This run uses the IHP SG13G2 PDK with a modified .lib file. The gates' delay, capacitance and power values were changed, so the results differ from those of the original IHP SG13G2. The other PDK files (.lef, .gds, wire RC) are unchanged.

<file path="config.mk">
export PLATFORM = ihp-sg13g2
export DESIGN_NAME = rr_arbiter_8
export DESIGN_NICKNAME = d
export VERILOG_FILES = /design/src/rtl/rr_arbiter_8_pkg.sv /design/src/rtl/encoder_8_2_3.sv /design/src/rtl/rr_arbiter_8.sv
export SDC_FILE = /design/constraint.sdc
export NUM_CORES = 1
export LEC_CHECK = 0
export ABC_AREA = 1
export ABC_CLOCK_PERIOD_IN_PS = 2860
export BUFFER_PORTS_ARGS = -buffer_cell sg13g2_buf_1
export CAP_MARGIN = 10
export CORE_ASPECT_RATIO = 1.4
export CORE_UTILIZATION = 56
export CTS_CLUSTER_SIZE = 4
export DETAILED_ROUTE_END_ITERATION = 16
export GPL_TIMING_DRIVEN = 0
export LIB_FILES = /design/modified/sg13g2_stdcell_typ_1p20V_25C.lib
export PLACE_DENSITY = 0.9
export SYNTH_ARGS = -nofsm -noshare
export SYNTH_HDL_FRONTEND = slang
export SYNTH_SLANG_ARGS = --single-unit
</file>
<file path="constraint.sdc">
create_clock -name clk -period 2.86 [get_ports clk]
set_input_delay 0.715 -clock clk [delete_from_list [all_inputs] [get_ports clk]]
set_output_delay 0.715 -clock clk [all_outputs]
set_load 0.01 [all_outputs]
</file>
<file path="src/rtl/rr_arbiter_8_pkg.sv">
// rr_arbiter_8_pkg
//   Shared definitions for the 8-requester round-robin arbiter:
//   requester count and index width, the FSM state encoding, and the
//   rotating-priority search helpers used by the arbiter core.
package rr_arbiter_8_pkg;

  localparam int N_REQ = 8;
  localparam int IDX_W = 3;

  typedef enum logic {
    IDLE = 1'b0,
    OWN  = 1'b1
  } state_t;

  // Rotating-priority search. The scan starts one slot past last_idx,
  // ascends and wraps 7->0. The index arithmetic deliberately overflows
  // at IDX_W bits to get the modulo-8 rotation for free. The final step
  // (i == N_REQ) lands back on last_idx, so a lone requester that owned
  // the previous grant can still win. Returns a one-hot vector, or zero.
  function automatic logic [N_REQ-1:0] next_rr_winner(
    input logic [N_REQ-1:0] vec,
    input logic [IDX_W-1:0] last_idx
  );
    logic [N_REQ-1:0] result;
    logic [IDX_W-1:0] idx;
    logic             found;
    result = '0;
    found  = 1'b0;
    for (int i = 1; i <= N_REQ; i++) begin
      idx = last_idx + IDX_W'(i);
      if (!found && vec[idx]) begin
        result[idx] = 1'b1;
        found       = 1'b1;
      end
    end
    return result;
  endfunction

  // Index of a one-hot vector. Used only on next_rr_winner's output, which
  // is guaranteed one-hot or zero, so OR-ing the indices is exact.
  function automatic logic [IDX_W-1:0] onehot_to_idx(
    input logic [N_REQ-1:0] vec
  );
    logic [IDX_W-1:0] result;
    result = '0;
    for (int i = 0; i < N_REQ; i++) begin
      if (vec[i]) begin
        result = result | IDX_W'(i);
      end
    end
    return result;
  endfunction

endpackage

</file>
<file path="src/rtl/encoder_8_2_3.sv">
// encoder_8_2_3
//   8-to-3 one-hot encoder. Purely combinational.
//   Ports:
//     onehot  in  8  one-hot (or all-zero) vector
//     idx     out 3  index of the set bit; 3'b000 when onehot is zero
//   Each output bit is the OR of the input bits whose position has that
//   bit set. This is exact only for one-hot input, which is what the
//   arbiter guarantees.
module encoder_8_2_3
  import rr_arbiter_8_pkg::*;
(
  input  logic [N_REQ-1:0] onehot,
  output logic [IDX_W-1:0] idx
);

  logic [IDX_W-1:0][N_REQ-1:0] sel;

  genvar gi, gj;
  generate
    for (gi = 0; gi < IDX_W; gi++) begin : g_bit
      for (gj = 0; gj < N_REQ; gj++) begin : g_src
        if (((gj >> gi) & 1) != 0) begin : g_on
          assign sel[gi][gj] = onehot[gj];
        end else begin : g_off
          assign sel[gi][gj] = 1'b0;
        end
      end
      assign idx[gi] = |sel[gi];
    end
  endgenerate

endmodule

</file>
<file path="src/rtl/rr_arbiter_8.sv">
// rr_arbiter_8
//   Round-robin arbiter sharing one resource among 8 requesters. The
//   grant is registered and one-hot. An owner keeps the grant until it
//   drops its request, or until HOLD_MAX consecutive cycles have elapsed.
//   Ownership then passes straight to the next requester in rotation,
//   with no idle bubble.
//   Parameters:
//     HOLD_MAX      max consecutive owned cycles (0 = unlimited, 0..255)
//   Ports:
//     clk           in   1  clock, rising edge
//     rst_n         in   1  asynchronous active-low reset
//     arb_en        in   1  allow new grants (current ownership unaffected)
//     req           in   8  level requests
//     gnt           out  8  registered one-hot grant, or zero
//     gnt_idx       out  3  encoded index of gnt (0 when gnt is zero)
//     gnt_valid     out  1  registered, gnt non-zero
//     hold_expired  out  1  pulse in the cycle after a forced withdrawal
module rr_arbiter_8
  import rr_arbiter_8_pkg::*;
#(
  parameter int HOLD_MAX = 16
) (
  input  logic             clk,
  input  logic             rst_n,
  input  logic             arb_en,
  input  logic [N_REQ-1:0] req,
  output logic [N_REQ-1:0] gnt,
  output logic [IDX_W-1:0] gnt_idx,
  output logic             gnt_valid,
  output logic             hold_expired
);

  localparam logic [7:0] HOLD_LIM = 8'(HOLD_MAX);
  localparam bit         LIMIT_ON = (HOLD_MAX != 0);
  // With no limit, the counter parks at its top value instead of wrapping.
  localparam logic [7:0] CNT_SAT  = LIMIT_ON ? HOLD_LIM : 8'hFF;

  state_t           state_reg, state_next;
  logic [N_REQ-1:0] gnt_reg, gnt_next;
  logic [IDX_W-1:0] last_idx_reg, last_idx_next;
  logic [7:0]       cnt_reg, cnt_next;
  logic             gnt_valid_reg, gnt_valid_next;
  logic             hold_expired_reg, hold_expired_next;

  logic             owner_req;
  logic             timeout;
  logic [N_REQ-1:0] elig;
  logic [N_REQ-1:0] winner;

  always_comb begin
    owner_req = |(req & gnt_reg);
    timeout   = LIMIT_ON && (state_reg == OWN) && owner_req &&
                (cnt_reg == HOLD_LIM);

    // arb_en gates only new grants. The owner's bit is masked on timeout,
    // so the handover can't hand the grant straight back to it. On release
    // its bit is already low in req.
    elig = arb_en ? req : '0;
    if (timeout) begin
      elig = elig & ~gnt_reg;
    end
    winner = next_rr_winner(elig, last_idx_reg);

    state_next        = state_reg;
    gnt_next          = gnt_reg;
    last_idx_next     = last_idx_reg;
    cnt_next          = cnt_reg;
    hold_expired_next = 1'b0;

    case (state_reg)
      IDLE: begin
        if (|winner) begin
          state_next    = OWN;
          gnt_next      = winner;
          last_idx_next = onehot_to_idx(winner);
          cnt_next      = 8'd1;
        end
      end
      OWN: begin
        if (owner_req && !timeout) begin
          if (cnt_reg != CNT_SAT) begin
            cnt_next = cnt_reg + 8'd1;
          end
        end else begin
          // Release or forced withdrawal: re-arbitrate on this same edge.
          hold_expired_next = timeout;
          if (|winner) begin
            gnt_next      = winner;
            last_idx_next = onehot_to_idx(winner);
            cnt_next      = 8'd1;
          end else begin
            state_next = IDLE;
            gnt_next   = '0;
            cnt_next   = 8'd0;
          end
        end
      end
      default: begin
        state_next = IDLE;
        gnt_next   = '0;
        cnt_next   = 8'd0;
      end
    endcase

    gnt_valid_next = (state_next == OWN);
  end

  always_ff @(posedge clk or negedge rst_n) begin
    if (!rst_n) begin
      state_reg        <= IDLE;
      gnt_reg          <= '0;
      last_idx_reg     <= 3'd7;  // requester 0 is first in line after reset
      cnt_reg          <= 8'd0;
      gnt_valid_reg    <= 1'b0;
      hold_expired_reg <= 1'b0;
    end else begin
      state_reg        <= state_next;
      gnt_reg          <= gnt_next;
      last_idx_reg     <= last_idx_next;
      cnt_reg          <= cnt_next;
      gnt_valid_reg    <= gnt_valid_next;
      hold_expired_reg <= hold_expired_next;
    end
  end

  assign gnt          = gnt_reg;
  assign gnt_valid    = gnt_valid_reg;
  assign hold_expired = hold_expired_reg;

  encoder_8_2_3 u_enc (
    .onehot (gnt_reg),
    .idx    (gnt_idx)
  );

endmodule
</file>
<file path="ihp-sg13g2_excerpts/config.mk">
# Some lines of ihp-sg13g2/config.mk
# The design's config.mk overrides what is set with ?=.
export DONT_USE_CELLS += \
sg13g2_lgcp_1 \
sg13g2_sighold \
sg13g2_slgcp_1 \
sg13g2_dfrbp_2
export MIN_ROUTING_LAYER    ?= Metal2
export MAX_ROUTING_LAYER    ?= Metal5
</file>
<file path="ihp-sg13g2_excerpts/tech.lef">
# Some lines of ihp-sg13g2/lef/sg13g2_tech.lef
LAYER Metal2
  TYPE ROUTING ;
  DIRECTION VERTICAL ;
  PITCH 0.48 ;
  WIDTH 0.20 ;
END Metal2
LAYER Metal3
  TYPE ROUTING ;
  DIRECTION HORIZONTAL ;
  PITCH 0.42 ;
  WIDTH 0.20 ;
END Metal3
LAYER Metal4
  TYPE ROUTING ;
  DIRECTION VERTICAL ;
  PITCH 0.48 ;
  WIDTH 0.20 ;
END Metal4
LAYER Metal5
  TYPE ROUTING ;
  DIRECTION HORIZONTAL ;
  PITCH 0.42 ;
  WIDTH 0.20 ;
END Metal5
# Some lines of ihp-sg13g2/lef/sg13g2_stdcell.lef
SITE CoreSite
  CLASS CORE ;
  SIZE 0.48 BY 3.78 ;
END CoreSite
</file>
<file path="ihp-sg13g2_excerpts/setRC.tcl">
# Some lines of ihp-sg13g2/setRC.tcl
# Resistance in kohm and capacitance in pF, per um of wire. Final timing uses extracted values instead.
set_layer_rc -layer Metal2 -resistance 2.53519E-03 -capacitance 1.69121E-04
set_layer_rc -layer Metal3 -resistance 1.54329E-03 -capacitance 1.82832E-04
set_layer_rc -layer Metal4 -resistance 6.31424E-04 -capacitance 1.66454E-04
set_layer_rc -layer Metal5 -resistance 6.84051E-04 -capacitance 8.57431E-05
set_wire_rc -signal -resistance 2.07259E-03 -capacitance 1.73072E-04
set_wire_rc -clock -resistance 2.48603E-03 -capacitance 1.44812E-04
</file>
<file path="ihp-sg13g2_excerpts/modified/cells.lib">
/* modified .lib: these are not the original PDK's values */
/* Excerpt of the modified library that the flow read. It holds, for a selection of cell families,
   the type with the most total area after synthesis (run 1). Some cells of the worst setup path
   after synthesis (run 1) are included. Delay tables are given for some arcs of that path, cut to
   the rows and columns near its slews and loads. The other tables are samples, cut to their first
   index points. Other cells, attributes and tables are omitted. */
/* /design/modified/sg13g2_stdcell_typ_1p20V_25C.lib (modified) */
library (sg13g2_stdcell_typ_1p20V_25C) {
  delay_model : table_lookup;
  capacitive_load_unit (1,pf);
  leakage_power_unit : "1pW";
  time_unit : "1ns";
  voltage_unit : "1V";
  nom_voltage : 1.2;
  power_lut_template (POWER_7x7ds1) {
    variable_1 : input_transition_time;
    variable_2 : total_output_net_capacitance;
  }
  lu_table_template (TIMING_DELAY_7x7ds1) {
    variable_1 : input_net_transition;
    variable_2 : total_output_net_capacitance;
  }
  power_lut_template (passive_POWER_7x1ds1) {
    variable_1 : input_transition_time;
  }
  cell (sg13g2_a21oi_1) {
    area : 9.072;
    cell_leakage_power : 125.925;
    pin (Y) {
      direction : "output";
      function : "!((A1*A2)+B1)";
    }
    pin (A1) {
      direction : "input";
      capacitance : 0.00232072;
    }
    pin (A2) {
      direction : "input";
      capacitance : 0.00234811;
    }
    pin (B1) {
      direction : "input";
      capacitance : 0.00221628;
    }
  }
  cell (sg13g2_a21oi_2) {
    area : 14.5152;
    pin (Y) {
      direction : "output";
      function : "!((A1*A2)+B1)";
      timing () {
        related_pin : "A1";
        timing_sense : negative_unate;
        timing_type : combinational;
        cell_rise (TIMING_DELAY_7x7ds1) {
          index_1 ("0.0186, 0.0966");
          index_2 ("0.001, 0.0468");
          values ( \
            "0.0495195, 0.207083", \
            "0.0780656, 0.244636" \
          );
        }
      }
    }
    pin (A1) {
      direction : "input";
      capacitance : 0.00447604;
    }
    pin (A2) {
      direction : "input";
      capacitance : 0.00468182;
    }
    pin (B1) {
      direction : "input";
      capacitance : 0.00434288;
    }
  }
  cell (sg13g2_and2_1) {
    area : 9.072;
    cell_leakage_power : 143.114;
    pin (X) {
      direction : "output";
      function : "(A*B)";
      timing () {
        related_pin : "A";
        timing_sense : positive_unate;
        timing_type : combinational;
        cell_rise (TIMING_DELAY_7x7ds1) {
          index_1 ("0.0186, 0.0966");
          index_2 ("0.001, 0.0234");
          values ( \
            "0.0755791, 0.153993", \
            "0.112275, 0.191799" \
          );
        }
      }
    }
    pin (A) {
      direction : "input";
      capacitance : 0.00185607;
    }
    pin (B) {
      direction : "input";
      capacitance : 0.00185137;
    }
  }
  cell (sg13g2_buf_8) {
    area : 23.5872;
    cell_leakage_power : 990.547;
    pin (X) {
      direction : "output";
      function : "A";
      timing () {
        related_pin : "A";
        timing_sense : positive_unate;
        timing_type : combinational;
        cell_fall (TIMING_DELAY_7x7ds1) {
          index_1 ("0.0186, 0.0966, 0.174, 0.3294");
          index_2 ("0.001, 0.1872");
          values ( \
            "0.0567367, 0.115726", \
            "0.0901782, 0.150256", \
            "0.112443, 0.174469", \
            "0.144607, 0.211031" \
          );
        }
      }
    }
    pin (A) {
      direction : "input";
      capacitance : 0.00650999;
    }
  }
  cell (sg13g2_dfrbpq_1) {
    area : 48.9888;
    cell_leakage_power : 561.568;
    pin (Q) {
      direction : "output";
      function : "IQ";
      timing () {
        related_pin : "CLK";
        timing_sense : non_unate;
        timing_type : rising_edge;
        cell_rise (TIMING_DELAY_7x7ds1) {
          index_1 ("0.0186, 0.0966, 0.174");
          index_2 ("0.001, 0.0234, 0.039");
          values ( \
            "0.226652, 0.321256, 0.384064", \
            "0.28113, 0.376568, 0.439544", \
            "0.31835, 0.413612, 0.476573" \
          );
        }
      }
    }
    pin (CLK) {
      direction : "input";
      capacitance : 0.00288047;
      internal_power () {
        rise_power (passive_POWER_7x1ds1) {
          index_1 ("0.0186, 0.0966, 0.174");
          values ( \
            "0.0114887, 0.0110869, 0.0111144" \
          );
        }
      }
    }
    pin (D) {
      direction : "input";
      capacitance : 0.0014764;
    }
    pin (RESET_B) {
      direction : "input";
      capacitance : 0.00529013;
    }
    ff (IQ,IQN) {
      clear : "RESET_B'";
      clocked_on : "CLK";
      next_state : "D";
    }
  }
  cell (sg13g2_inv_1) {
    area : 5.4432;
    cell_leakage_power : 85.0543;
    pin (Y) {
      direction : "output";
      function : "!(A)";
    }
    pin (A) {
      direction : "input";
      capacitance : 0.00272408;
    }
  }
  cell (sg13g2_inv_2) {
    area : 7.2576;
    pin (Y) {
      direction : "output";
      function : "!(A)";
      timing () {
        related_pin : "A";
        timing_sense : negative_unate;
        timing_type : combinational;
        cell_fall (TIMING_DELAY_7x7ds1) {
          index_1 ("0.0186, 0.0966");
          index_2 ("0.001, 0.0468");
          values ( \
            "0.0195522, 0.0809836", \
            "0.0386665, 0.132491" \
          );
        }
      }
    }
    pin (A) {
      direction : "input";
      capacitance : 0.00539114;
    }
  }
  cell (sg13g2_nand3_1) {
    area : 9.072;
    cell_leakage_power : 147.342;
    pin (Y) {
      direction : "output";
      function : "!(A*B*C)";
      timing () {
        related_pin : "B";
        timing_sense : negative_unate;
        timing_type : combinational;
        cell_rise (TIMING_DELAY_7x7ds1) {
          index_1 ("0.0966, 0.174");
          index_2 ("0.001, 0.0234");
          values ( \
            "0.0684564, 0.163708", \
            "0.0865564, 0.205686" \
          );
        }
      }
      internal_power () {
        related_pin : "C";
        rise_power (POWER_7x7ds1) {
          index_1 ("0.0186, 0.0966, 0.174");
          index_2 ("0.001, 0.0234, 0.039");
          values ( \
            "0.00330629, 0.00332304, 0.00326735", \
            "0.00300782, 0.00317305, 0.0031649", \
            "0.00309201, 0.00309375, 0.00313844" \
          );
        }
      }
    }
    pin (A) {
      direction : "input";
      capacitance : 0.00264939;
    }
    pin (B) {
      direction : "input";
      capacitance : 0.00276873;
    }
    pin (C) {
      direction : "input";
      capacitance : 0.00274084;
    }
  }
  cell (sg13g2_nor2_1) {
    area : 7.2576;
    cell_leakage_power : 78.7773;
    pin (Y) {
      direction : "output";
      function : "!(A+B)";
      internal_power () {
        related_pin : "B";
        rise_power (POWER_7x7ds1) {
          index_1 ("0.0186, 0.0966, 0.174");
          index_2 ("0.001, 0.0234, 0.039");
          values ( \
            "0.00206115, 0.00244667, 0.00244898", \
            "0.00198418, 0.00221294, 0.00224572", \
            "0.00212636, 0.00219253, 0.0022101" \
          );
        }
      }
    }
    pin (A) {
      direction : "input";
      capacitance : 0.00270621;
    }
    pin (B) {
      direction : "input";
      capacitance : 0.00259796;
    }
  }
  cell (sg13g2_nor2_2) {
    area : 10.8864;
    pin (Y) {
      direction : "output";
      function : "!(A+B)";
      timing () {
        related_pin : "B";
        timing_sense : negative_unate;
        timing_type : combinational;
        cell_rise (TIMING_DELAY_7x7ds1) {
          index_1 ("0.0186, 0.0966");
          index_2 ("0.001, 0.0234");
          values ( \
            "0.0347882, 0.111235", \
            "0.0577751, 0.149231" \
          );
        }
      }
    }
    pin (A) {
      direction : "input";
      capacitance : 0.00516495;
    }
    pin (B) {
      direction : "input";
      capacitance : 0.00498784;
    }
  }
  cell (sg13g2_o21ai_1) {
    area : 9.072;
    cell_leakage_power : 136.771;
    pin (Y) {
      direction : "output";
      function : "!((A1+A2)*B1)";
      timing () {
        related_pin : "A1";
        timing_sense : negative_unate;
        timing_type : combinational;
        cell_rise (TIMING_DELAY_7x7ds1) {
          index_1 ("0.0186, 0.0966");
          index_2 ("0.001, 0.0234, 0.039");
          values ( \
            "0.0802098, 0.268352, 0.397181", \
            "0.114418, 0.307238, 0.436406" \
          );
        }
      }
    }
    pin (A1) {
      direction : "input";
      capacitance : 0.00364127;
    }
    pin (A2) {
      direction : "input";
      capacitance : 0.00360785;
    }
    pin (B1) {
      direction : "input";
      capacitance : 0.0034664;
    }
  }
  cell (sg13g2_xnor2_1) {
    area : 14.5152;
    cell_leakage_power : 370.057;
    pin (Y) {
      direction : "output";
      function : "!(A^B)";
      timing () {
        related_pin : "A";
        timing_sense : non_unate;
        timing_type : combinational;
        cell_rise (TIMING_DELAY_7x7ds1) {
          index_1 ("0.0186, 0.0966");
          index_2 ("0.001, 0.0234, 0.039");
          values ( \
            "0.0647314, 0.221834, 0.328853", \
            "0.097506, 0.260114, 0.367566" \
          );
        }
      }
    }
    pin (A) {
      direction : "input";
      capacitance : 0.00556557;
    }
    pin (B) {
      direction : "input";
      capacitance : 0.00503743;
    }
  }
}
</file>
The following results are with the modified .lib, not the original.
=== Cells and area after synthesis (run 1), for the excerpt's cell types ===
{| class="wikitable"
|+ Instances and area
! cell type !! number !! area (sq um)
|-
| dfrbpq_1 || 21 || 1028.8
|-
| nand3_1 || 84 || 762.0
|-
| nor2_1 || 88 || 638.7
|-
| nor2_2 || 20 || 217.7
|-
| inv_1 || 37 || 201.4
|-
| a21oi_1 || 15 || 136.1
|-
| a21oi_2 || 5 || 72.6
|-
| o21ai_1 || 8 || 72.6
|-
| buf_8 || 3 || 70.8
|-
| inv_2 || 4 || 29.0
|-
| xnor2_1 || 2 || 29.0
|-
| and2_1 || 1 || 9.1
|-
| other types (15) || 128 || 1088.6
|-
| all cells || 416 || 4356.4
|}

=== Cell delays on the worst setup path before layout (run 1) ===
Ideal clock, no wire load.

* Kind: input to register
* Input arrival: 0.7150 ns

{| class="wikitable"
|+ Arc by arc
! cell type !! timing arc !! edge in and out !! input slew (ns) !! output load (pF) !! cell delay (ns) !! output arrival (ns)
|-
| nand2_1 || B to Y || fall to rise || 0.0000 || 0.0028 || 0.0303 || 0.7453
|-
| nand2_1 || B to Y || rise to fall || 0.0488 || 0.0027 || 0.0626 || 0.8079
|-
| nor2_1 || A to Y || fall to rise || 0.0414 || 0.0055 || 0.0845 || 0.8924
|-
| nand2_2 || B to Y || rise to fall || 0.0749 || 0.0254 || 0.1307 || 1.0231
|-
| nand3_1 || A to Y || fall to rise || 0.1109 || 0.0054 || 0.0822 || 1.1053
|-
| nand3_1 || A to Y || rise to fall || 0.0675 || 0.0053 || 0.1053 || 1.2105
|-
| nand3_1 || B to Y || fall to rise || 0.0984 || 0.0083 || 0.1003 || 1.3108
|-
| nand3_1 || B to Y || rise to fall || 0.0774 || 0.0051 || 0.1183 || 1.4291
|-
| nand2_2 || A to Y || fall to rise || 0.0900 || 0.0132 || 0.0731 || 1.5022
|-
| nor2_2 || B to Y || rise to fall || 0.0640 || 0.0090 || 0.0504 || 1.5526
|-
| buf_8 || A to X || fall to fall || 0.0381 || 0.0286 || 0.0739 || 1.6265
|-
| nand3_1 || A to Y || fall to rise || 0.0242 || 0.0133 || 0.0758 || 1.7022
|-
| nor2_1 || B to Y || rise to fall || 0.0926 || 0.0052 || 0.0630 || 1.7652
|-
| nor2_2 || A to Y || fall to rise || 0.0463 || 0.0052 || 0.0681 || 1.8333
|-
| nand2_2 || A to Y || rise to fall || 0.0522 || 0.0049 || 0.0552 || 1.8885
|-
| nor2_2 || B to Y || fall to rise || 0.0401 || 0.0027 || 0.0472 || 1.9357
|-
| nand3_1 || A to Y || rise to fall || 0.0375 || 0.0106 || 0.1317 || 2.0673
|-
| nor2_2 || A to Y || fall to rise || 0.1346 || 0.0110 || 0.1166 || 2.1840
|-
| inv_2 || A to Y || rise to fall || 0.0861 || 0.0049 || 0.0436 || 2.2276
|-
| nor2_2 || B to Y || fall to rise || 0.0287 || 0.0027 || 0.0437 || 2.2713
|-
| nand3_1 || A to Y || rise to fall || 0.0370 || 0.0158 || 0.1699 || 2.4412
|-
| buf_8 || A to X || fall to fall || 0.1830 || 0.0396 || 0.1272 || 2.5684
|-
| a21oi_2 || A1 to Y || fall to rise || 0.0329 || 0.0027 || 0.0605 || 2.6289
|-
| nor2_1 || B to Y || rise to fall || 0.0610 || 0.0015 || 0.0391 || 2.6680
|}

* Data arrival time: 2.6680 ns
* Required time: 2.6821 ns
* Slack: 0.0141 ns

The following results are with the modified .lib, not the original.
==> results of run 1 <==
## layout by cell type, fill, tap and decap left out
| cell type | n |
|---|---|
| nor2b_1 | 7 |
| nand4_1 | 2 |
| dfrbpq_2 | 2 |
| inv_2 | 7 |
| nand2b_1 | 4 |
| nand3_1 | 84 |
| a21oi_2 | 12 |
| dfrbpq_1 | 19 |
| xnor2_1 | 2 |
| nor4_2 | 1 |
| buf_1 | 111 |
| buf_4 | 9 |
| nor2b_2 | 1 |
| inv_1 | 34 |
| a21o_1 | 1 |
| nor3_1 | 6 |
| nor2_1 | 57 |
| o21ai_1 | 8 |
| a21oi_1 | 8 |
| nand2_2 | 37 |
| nor2_2 | 51 |
| nor4_1 | 1 |
| nand2_1 | 50 |
| nor3_2 | 9 |
| and2_1 | 1 |
| nand3b_1 | 1 |
| buf_16 | 5 |
| buf_8 | 7 |
| inv_4 | 2 |
| buf_2 | 20 |
## worst max path at each step
stage                                         to  depth (start not counted)
final                         gnt[1]$_DFFE_PN0P_                         30
after global routing      cnt_reg[4]$_DFFE_PN0P_                         28
after CTS                 cnt_reg[4]$_DFFE_PN0P_                         29
after detailed placement  cnt_reg[4]$_DFFE_PN0P_                         27
after global placement    cnt_reg[1]$_DFFE_PN0P_                         24
after floorplan               gnt[6]$_DFFE_PN0P_                         24
## synthesized netlist by cell type
library cell,number,share of area [%]
a21o_1,1,0.29
a21oi_1,15,3.1
a21oi_2,5,1.7
and2_1,1,0.21
buf_1,4,0.67
buf_2,1,0.21
buf_4,1,0.33
buf_8,3,1.6
dfrbpq_1,21,24
inv_1,37,4.6
inv_2,4,0.67
inv_4,2,0.50
nand2_1,75,12
nand2_2,12,3.0
nand2b_1,4,0.83
nand3_1,84,17
nand3b_1,1,0.29
nand4_1,2,0.50
nor2_1,88,15
nor2_2,20,5.0
nor2b_1,7,1.5
nor2b_2,1,0.29
nor3_1,12,2.5
nor3_2,3,1.1
nor4_1,2,0.50
o21ai_1,8,1.7
xnor2_1,2,0.67
## final cells by class
class | count | share of cell area, %
flip-flops and latches | 21 | 17.1
multi-input cells | 343 | 53.7
clock buffers | 8 | 1.92
inverters | 43 | 4.26
plain buffers | 9 | 2.04
repair buffers | 135 | 21.0
## through the flow
step	cell area (µm²)	setup slack, ns	hold WS (ns)	TNS [ns]	utilization [%]
2_1_floorplan	4360	0.0141	0.361	0	-
3_3_place_gp	4520	-0.499	0.379	-8.76	60.0
3_5_place_dp	4630	-1.01	0.378	-16.90	61.4
4_1_cts	5600	-0.173	0.399	-2.51	74.2
5_1_grt	6050	-0.644	0.442	-12.07	80.2
6_report	6050	-0.468	0.425	-8.39	80.2
## layer usage
layer   vias up  wire (µm)
Metal4        2       2420
Metal3      367       4230
Metal2     1663       6810
Metal1     1656          -
Metal5        -          9
## repair_timing
item,CTS,global route
pin swaps,61,49
endpoints found under the setup margin,20,20
setup buffers,74,31
resized for setup,63,54
## cells by family (layout without fill, tap and decap cells)
kind of cell | count (synthesis) | after routing | share of synthesized area [%]
XOR/XNOR | 2 | 2 | 0.666
AND/OR/NAND/NOR | 312 | 312 | 60.3
buffers and inverters | 52 | 195 | 8.62
AO/OA/AOI/OAI | 29 | 29 | 6.75
flip-flops | 21 | 21 | 23.6
## worst min-delay path: stages, from the launching register on
cell and delay [ns]:
dfrbpq_1 0.27, a21oi_2 0.06, nor2_2 0.05
==> impl_metrics.env, run 1 <==
export IMPL_crit_type="input pin to flop"
export IMPL_drv_slew=0
export IMPL_die_h_um=139
export IMPL_finalWorstSetupSlack_ns=-0.468
export IMPL_violations="setup timing"
export IMPL_placed_cells=454
export IMPL_gr_usage_metal3_pct=11.6
export IMPL_grtUsagemetal2_pct=33.9
export IMPL_initial_core_util_pct=57.7
export IMPL_hold_end="cnt_reg[6]$_DFFE_PN0P_"
export IMPL_clk_pin_slew_ns=0.04
export IMPL_grt_busiest_layer="Metal2"
export IMPL_tightest_slew_ns=0.321
export IMPL_avgViaCountPerCell=6.60
export IMPL_fillers=294
export IMPL_synth_cell_type_count=27
export IMPL_cp_required_ns=2.84
export IMPL_synth_nets=427
export IMPL_antenna_found_initial=0
export IMPL_antenna_left=0
export IMPL_area_growth_pct=38.8
export IMPL_hold_buffers=0
export IMPL_grt_max_degree=9
export IMPL_syn_avg_cell_area_um2=10.5
export IMPL_yosysWarnings=1
export IMPL_min_from="cnt_reg[6]$_DFFE_PN0P_"
export IMPL_cp_max_fo=8
export IMPL_cp_slowest_stage_delay_ns=0.20
export IMPL_outcome="complete, but fails checks"
export IMPL_cpMaxStageDelayCell="nand3_1"
export IMPL_max_cap_viol_count=0
export IMPL_gp_congestion=0.467
export IMPL_drc=0
export IMPL_timing_final_crit_share_pct=116
export IMPL_cp_top_family="simple AND/OR/NAND/NOR gates"
export IMPL_start_kind="input pin"
export IMPL_diodes=0
export IMPL_arrival_ns=3.31
export IMPL_finalHoldViolCount=0
export IMPL_clkSinkCount=21
export IMPL_synth_area_um2=4360
export IMPL_port_buffers=23
export IMPL_drt_pre_antenna_iters=5
export IMPL_holdCritPathClass="flop to flop"
export IMPL_fin_cells=559
export IMPL_grt_pass1_vias=3087
export IMPL_post_drt_wl_per_cell_um=24.1
export IMPL_htreeDepth=2
export IMPL_dr_first_iter_drc_count=492
export IMPL_synthCells=416
export IMPL_n_tap_cell=0
export IMPL_dp_hpwl_mm=7.80
export IMPL_clk_latency_ns=0.17
export IMPL_grt_first_pass_wirelength_mm=19.3
export IMPL_ys_seq_elements=21
export IMPL_rows=27
export IMPL_num_vias=3688
export IMPL_coreArea_um2=7540
export IMPL_die_x_um=110
export IMPL_yosysSeqAreaShare_pct=23.6
export IMPL_final_seq_area_um2=1030
export IMPL_nets=569
export IMPL_setup_viol_count_final=20
export IMPL_drt_wl_total_mm=13.5
export IMPL_cts_buffer_depth=2
export IMPL_multi_input_area_um2=3250
export IMPL_numCtsBuffers=5
export IMPL_cpMostUsedCell="nor2_2"
export IMPL_timing_rr_end="gnt[1]$_DFFE_PN0P_"
export IMPL_critPathBufInv=8
export IMPL_cp_end_kind="flop"
export IMPL_holdPathStages=2
export IMPL_rsz0062_at_grt="yes"
export IMPL_grtUsagemetal4_pct=2.26
export IMPL_final_layout_size_suffix_gt1_share_pct=29.2
export IMPL_drv_fanout=0
export IMPL_r2r_start="cnt_reg[7]$_DFFE_PN0P_"
export IMPL_cts_tree="done"
export IMPL_slew_headroom_pct=87.2
export IMPL_cts_root_buffer="buf_4"
export IMPL_finalClockSkew_ns=0.00216
export IMPL_crit_start="req[2]"
export IMPL_period_needed_ns=3.33
export IMPL_gr_total_overflow=0
export IMPL_timing_fmax_ghz=0.300
export IMPL_io_pins=24
export IMPL_dieArea_um2=15300
export IMPL_r2r_setup_slack_ns=-0.41
export IMPL_track_usage_pct=11.1
export IMPL_reg2reg_depth=28
Power of run 1 is left out: the tool's default activity adds up to more than one toggle a clock period on the data nets, which glitch-free logic cannot reach.
==> run 2, diff against run 1 <==
Settings changed: CORE_UTILIZATION 56 to 57, CTS_BUF_LIST from default to sg13g2_buf_2, PLACE_DENSITY 0.9 to 0.91.
The following results are with the modified .lib, not the original.
==> impl_metrics.env, run 2 (synthesis results as in run 1) <==
export IMPL_r2r_start="gnt_valid$_DFF_PN0_"
export IMPL_area_growth_pct=48.9
export IMPL_cp_required_ns=2.88
export IMPL_initial_core_util_pct=60.4
export IMPL_top_layer="Metal5"
export IMPL_cp_top_family="simple AND/OR/NAND/NOR gates"
export IMPL_cp_max_fo=8
export IMPL_avgViaCountPerCell=6.91
export IMPL_coreArea_um2=7220
export IMPL_violations="setup timing"
export IMPL_drv_fanout=0
export IMPL_num_vias=4071
export IMPL_fin_util_pct=89.9
export IMPL_slew_headroom_pct=86.0
export IMPL_die_x_um=109
export IMPL_arrival_ns=3.70
export IMPL_final_seq_area_um2=1030
export IMPL_diodes=0
export IMPL_dieArea_um2=15100
export IMPL_cts_buffer_depth=2
export IMPL_cp_slowest_stage_delay_ns=0.21
export IMPL_cp_endpoint="gnt[6]$_DFFE_PN0P_"
export IMPL_clk_pin_slew_ns=0.07
export IMPL_drc=0
export IMPL_clkSinkCount=21
export IMPL_grt_first_pass_wirelength_mm=22.8
export IMPL_outcome="complete, but fails checks"
export IMPL_multi_input_area_um2=3300
export IMPL_io_pins=24
export IMPL_max_cap_viol_count=0
export IMPL_track_usage_pct=13.4
export IMPL_routed_wl_metal3_mm=5.17
export IMPL_finalHoldViolCount=0
export IMPL_period_needed_ns=3.68
export IMPL_path_depth=32
export IMPL_fin_tns_setup_ns=-15.17
export IMPL_drv_slew=0
export IMPL_dr_first_iter_drc_count=638
export IMPL_mostFrequentLayoutCells="buf_1 (131), nand3_1 (84), nor2_2 (54), nor2_1 (54), nand2_2 (47)"
export IMPL_timing_fmax_ghz=0.272
export IMPL_cpMaxStageDelayCell="nand3_1"
export IMPL_port_buffers=23
export IMPL_nets=599
export IMPL_timing_final_crit_share_pct=129
export IMPL_cts_tree="done"
export IMPL_die_h_um=138
export IMPL_fillers=210
export IMPL_hold_buffers=0
export IMPL_drt_wl_total_mm=17.1
export IMPL_dp_hpwl_mm=7.71
export IMPL_cpMostUsedCell="nand3_1"
export IMPL_cp_end_kind="flop"
export IMPL_crit_type="input pin to flop"
export IMPL_reg2reg_depth=31
export IMPL_gr_total_overflow=0
export IMPL_timing_rr_end="gnt[6]$_DFFE_PN0P_"
export IMPL_finalWorstSetupSlack_ns=-0.815
export IMPL_wl_metal4_mm=4.14
export IMPL_finalClockSkew_ns=0.0139
export IMPL_rows=26
export IMPL_holdCritPathClass="flop to flop"
export IMPL_cts_root_buffer="buf_2"
export IMPL_drt_pre_antenna_iters=5
export IMPL_fin_hold_ws_ns=0.454
export IMPL_gp_congestion=0.452
export IMPL_n_tap_cell=0
export IMPL_grt_pass1_vias=3492
export IMPL_post_drt_wl_per_cell_um=29.0
export IMPL_tightest_slew_ns=0.351
export IMPL_rsz0062_at_grt="yes"
export IMPL_r2r_setup_slack_ns=-0.66
export IMPL_antenna_found_initial=0
export IMPL_clk_latency_ns=0.19
export IMPL_htreeDepth=2
export IMPL_final_layout_size_suffix_gt1_share_pct=31.9
export IMPL_grt_max_degree=9
export IMPL_final_common_cell="buf_1"
export IMPL_critPathBufInv=10
export IMPL_crit_start="req[6]"
export IMPL_numCtsBuffers=5
export IMPL_antenna_left=0
export IMPL_drt_metal2_wl_mm=7.73
export IMPL_setup_viol_count_final=20
export IMPL_start_kind="input pin"
-- run 2: layout make-up --
cell class,instances,share of cell area [%]
inverters,43,4.08
flip-flops and latches,21,15.9
repair buffers,165,26.2
multi-input cells,343,50.9
clock buffers,5,0.699
plain buffers,9,1.90
clock inverters,3,0.252
-- run 2: worst min path at each step --
stage,from,end,slack [ns],depth (start not counted)
after floorplan,cnt_reg[6]$_DFFE_PN0P_,cnt_reg[6]$_DFFE_PN0P_,0.36,2
after global placement,cnt_reg[6]$_DFFE_PN0P_,cnt_reg[6]$_DFFE_PN0P_,0.38,2
after detailed placement,cnt_reg[6]$_DFFE_PN0P_,cnt_reg[6]$_DFFE_PN0P_,0.39,2
after CTS,cnt_reg[6]$_DFFE_PN0P_,cnt_reg[6]$_DFFE_PN0P_,0.41,2
after global routing,cnt_reg[4]$_DFFE_PN0P_,cnt_reg[4]$_DFFE_PN0P_,0.48,2
final,cnt_reg[7]$_DFFE_PN0P_,cnt_reg[7]$_DFFE_PN0P_,0.45,2
-- run 2: what timing repair did --
action,CTS,global route
pin swaps,62,52
resized for setup,105,48
gates cloned,0,0
setup buffers,100,31
setup endpoints to repair,20,20
-- run 2: routing by layer --
metal   global-route usage, %  up-vias
Metal2                   38.4     1824
Metal5                      0        -
Metal1                      -     1709
Metal4                   4.76       14
Metal3                   14.4      524
-- run 2: worst min-delay path, cell delays in order, from the launching register on --
cell and delay [ns]:
dfrbpq_2 0.31, nand2_2 0.05, nand2_1 0.05
-- run 2: metrics by stage --
step                setup slack, ns  instance area, µm²  std cells
floorplan                    0.0141                4360        416
global placement             -0.488                4520        439
detailed placement           -0.969                4630        454
CTS                          -0.103                6000        559
global route                 -0.871                6490        589
finish                       -0.815                6490        589
Power of run 2 is left out for the same reason.
==> run 3, diff against run 2 <==
Settings changed: GPL_TIMING_DRIVEN 0 to default.
The following results are with the modified .lib, not the original.
==> impl_metrics.env, run 3 (synthesis results as in run 1) <==
export IMPL_cp_end_kind="flop"
export IMPL_cp_top_family="simple AND/OR/NAND/NOR gates"
export IMPL_holdCritPathClass="flop to flop"
export IMPL_drc=0
export IMPL_avgViaCountPerCell=6.95
export IMPL_dieArea_um2=15100
export IMPL_slew_headroom_pct=87.7
export IMPL_cpMaxStageDelayCell="dfrbpq_1"
export IMPL_reg2reg_depth=27
export IMPL_violations="setup timing"
export IMPL_cp_required_ns=2.85
export IMPL_grt_first_pass_wirelength_mm=21.7
export IMPL_cp_max_fo=8
export IMPL_cts_tree="done"
export IMPL_cpMostUsedCell="nor2_2"
export IMPL_tightest_slew_ns=0.309
export IMPL_cp_slowest_stage_delay_ns=0.34
export IMPL_mostFrequentLayoutCells="buf_1 (145), nand3_1 (84), nor2_2 (55)"
export IMPL_finalWorstSetupSlack_ns=-0.502
export IMPL_clk_pin_slew_ns=0.06
export IMPL_path_depth=27
export IMPL_fin_hold_ws_ns=0.434
export IMPL_finalClockSkew_ns=0.00961
export IMPL_antenna_left=0
export IMPL_grt_max_degree=9
export IMPL_post_drt_wl_per_cell_um=27.9
export IMPL_period_needed_ns=3.36
export IMPL_htreeDepth=2
export IMPL_critPathBufInv=5
export IMPL_timing_fmax_ghz=0.297
export IMPL_nets=601
export IMPL_drv_slew=0
export IMPL_final_common_cell="buf_1"
export IMPL_cts_buffer_depth=2
export IMPL_num_vias=4108
export IMPL_die_x_um=109
export IMPL_rows=26
export IMPL_coreArea_um2=7220
export IMPL_antenna_found_initial=0
export IMPL_track_usage_pct=12.6
export IMPL_dr_first_iter_drc_count=425
export IMPL_outcome="complete, but fails checks"
export IMPL_io_pins=24
export IMPL_drt_pre_antenna_iters=5
export IMPL_area_growth_pct=42.9
export IMPL_gr_total_overflow=0
export IMPL_drt_wl_total_mm=16.5
export IMPL_rsz0062_at_grt="yes"
export IMPL_fin_util_pct=86.2
export IMPL_cp_endpoint="cnt_reg[0]$_DFFE_PN0P_"
export IMPL_finalHoldViolCount=0
export IMPL_clk_latency_ns=0.19
export IMPL_port_buffers=23
export IMPL_gp_congestion=0.517
export IMPL_setup_viol_count_final=20
export IMPL_numCtsBuffers=5
export IMPL_timing_final_crit_share_pct=118
export IMPL_grt_pass1_vias=3373
export IMPL_fin_tns_setup_ns=-9.24
export IMPL_initial_core_util_pct=60.4
export IMPL_final_layout_size_suffix_gt1_share_pct=27.7
export IMPL_drt_metal2_wl_mm=7.37
export IMPL_timing_rr_end="cnt_reg[0]$_DFFE_PN0P_"
export IMPL_cts_root_buffer="buf_2"
export IMPL_max_cap_viol_count=0
export IMPL_routed_wl_metal3_mm=5.38
export IMPL_clkSinkCount=21
export IMPL_start_kind="flop"
export IMPL_dp_hpwl_mm=8.75
export IMPL_die_h_um=138
export IMPL_drv_fanout=0
export IMPL_crit_type="flop to flop"
export IMPL_wl_metal4_mm=3.70
export IMPL_diodes=0
export IMPL_arrival_ns=3.35
export IMPL_r2r_start="cnt_reg[7]$_DFFE_PN0P_"
export IMPL_r2r_setup_slack_ns=-0.50
export IMPL_crit_start="cnt_reg[7]$_DFFE_PN0P_"
export IMPL_holdPathStages=2
export IMPL_n_tap_cell=0
==> run 3: per-stage QoR <==
step | setup WS (ns) | std cells | instance area (µm²)
finish | -0.502 | 591 | 6230
global route | -0.721 | 591 | 6230
detailed placement | -0.439 | 533 | 5160
CTS | -0.0599 | 567 | 5750
global placement | -0.233 | 533 | 5160
floorplan | 0.0141 | 416 | 4360
==> run 3: timing repair <==
item                                    in CTS  in global routing
gates resized for setup                     62                 59
hold buffers                                 0                  0
endpoints found under the setup margin      20                 20
pin swaps                                   39                 38
setup buffers                               26                 25
==> run 3: layout make-up <==
cell class | instances | area [µm²]
inverters | 43 | 254
clock buffers | 5 | 45.4
multi-input cells | 343 | 3280
clock inverters | 3 | 16.3
flip-flops and latches | 21 | 1030
repair buffers | 176 | 1600
fillers | 224 | 992
==> run 3: tightest hold or removal path, stage by stage, from the launching register on <==
cell and delay [ns]:
dfrbpq_1 0.30, a21oi_2 0.06, nor2_2 0.04
==> run 3: worst min path at each step <==
stage | from | end | slack [ns]
after detailed placement | cnt_reg[6]$_DFFE_PN0P_ | cnt_reg[6]$_DFFE_PN0P_ | 0.39
final | cnt_reg[6]$_DFFE_PN0P_ | cnt_reg[6]$_DFFE_PN0P_ | 0.43
after global routing | cnt_reg[6]$_DFFE_PN0P_ | cnt_reg[6]$_DFFE_PN0P_ | 0.44
after CTS | cnt_reg[6]$_DFFE_PN0P_ | cnt_reg[6]$_DFFE_PN0P_ | 0.42
after global placement | cnt_reg[6]$_DFFE_PN0P_ | cnt_reg[6]$_DFFE_PN0P_ | 0.40
after floorplan | cnt_reg[6]$_DFFE_PN0P_ | cnt_reg[6]$_DFFE_PN0P_ | 0.36
==> run 3: layer usage <==
metal / up-vias / share of wire [%] / GRT usage, %
Metal1: 1714 / - / -
Metal2: 1844 / 45 / 37.9
Metal3: 536 / 33 / 14.1
Metal4: 14 / 22 / 2.16
Metal5: - / 0.41 / 0
Power of run 3 is left out for the same reason.
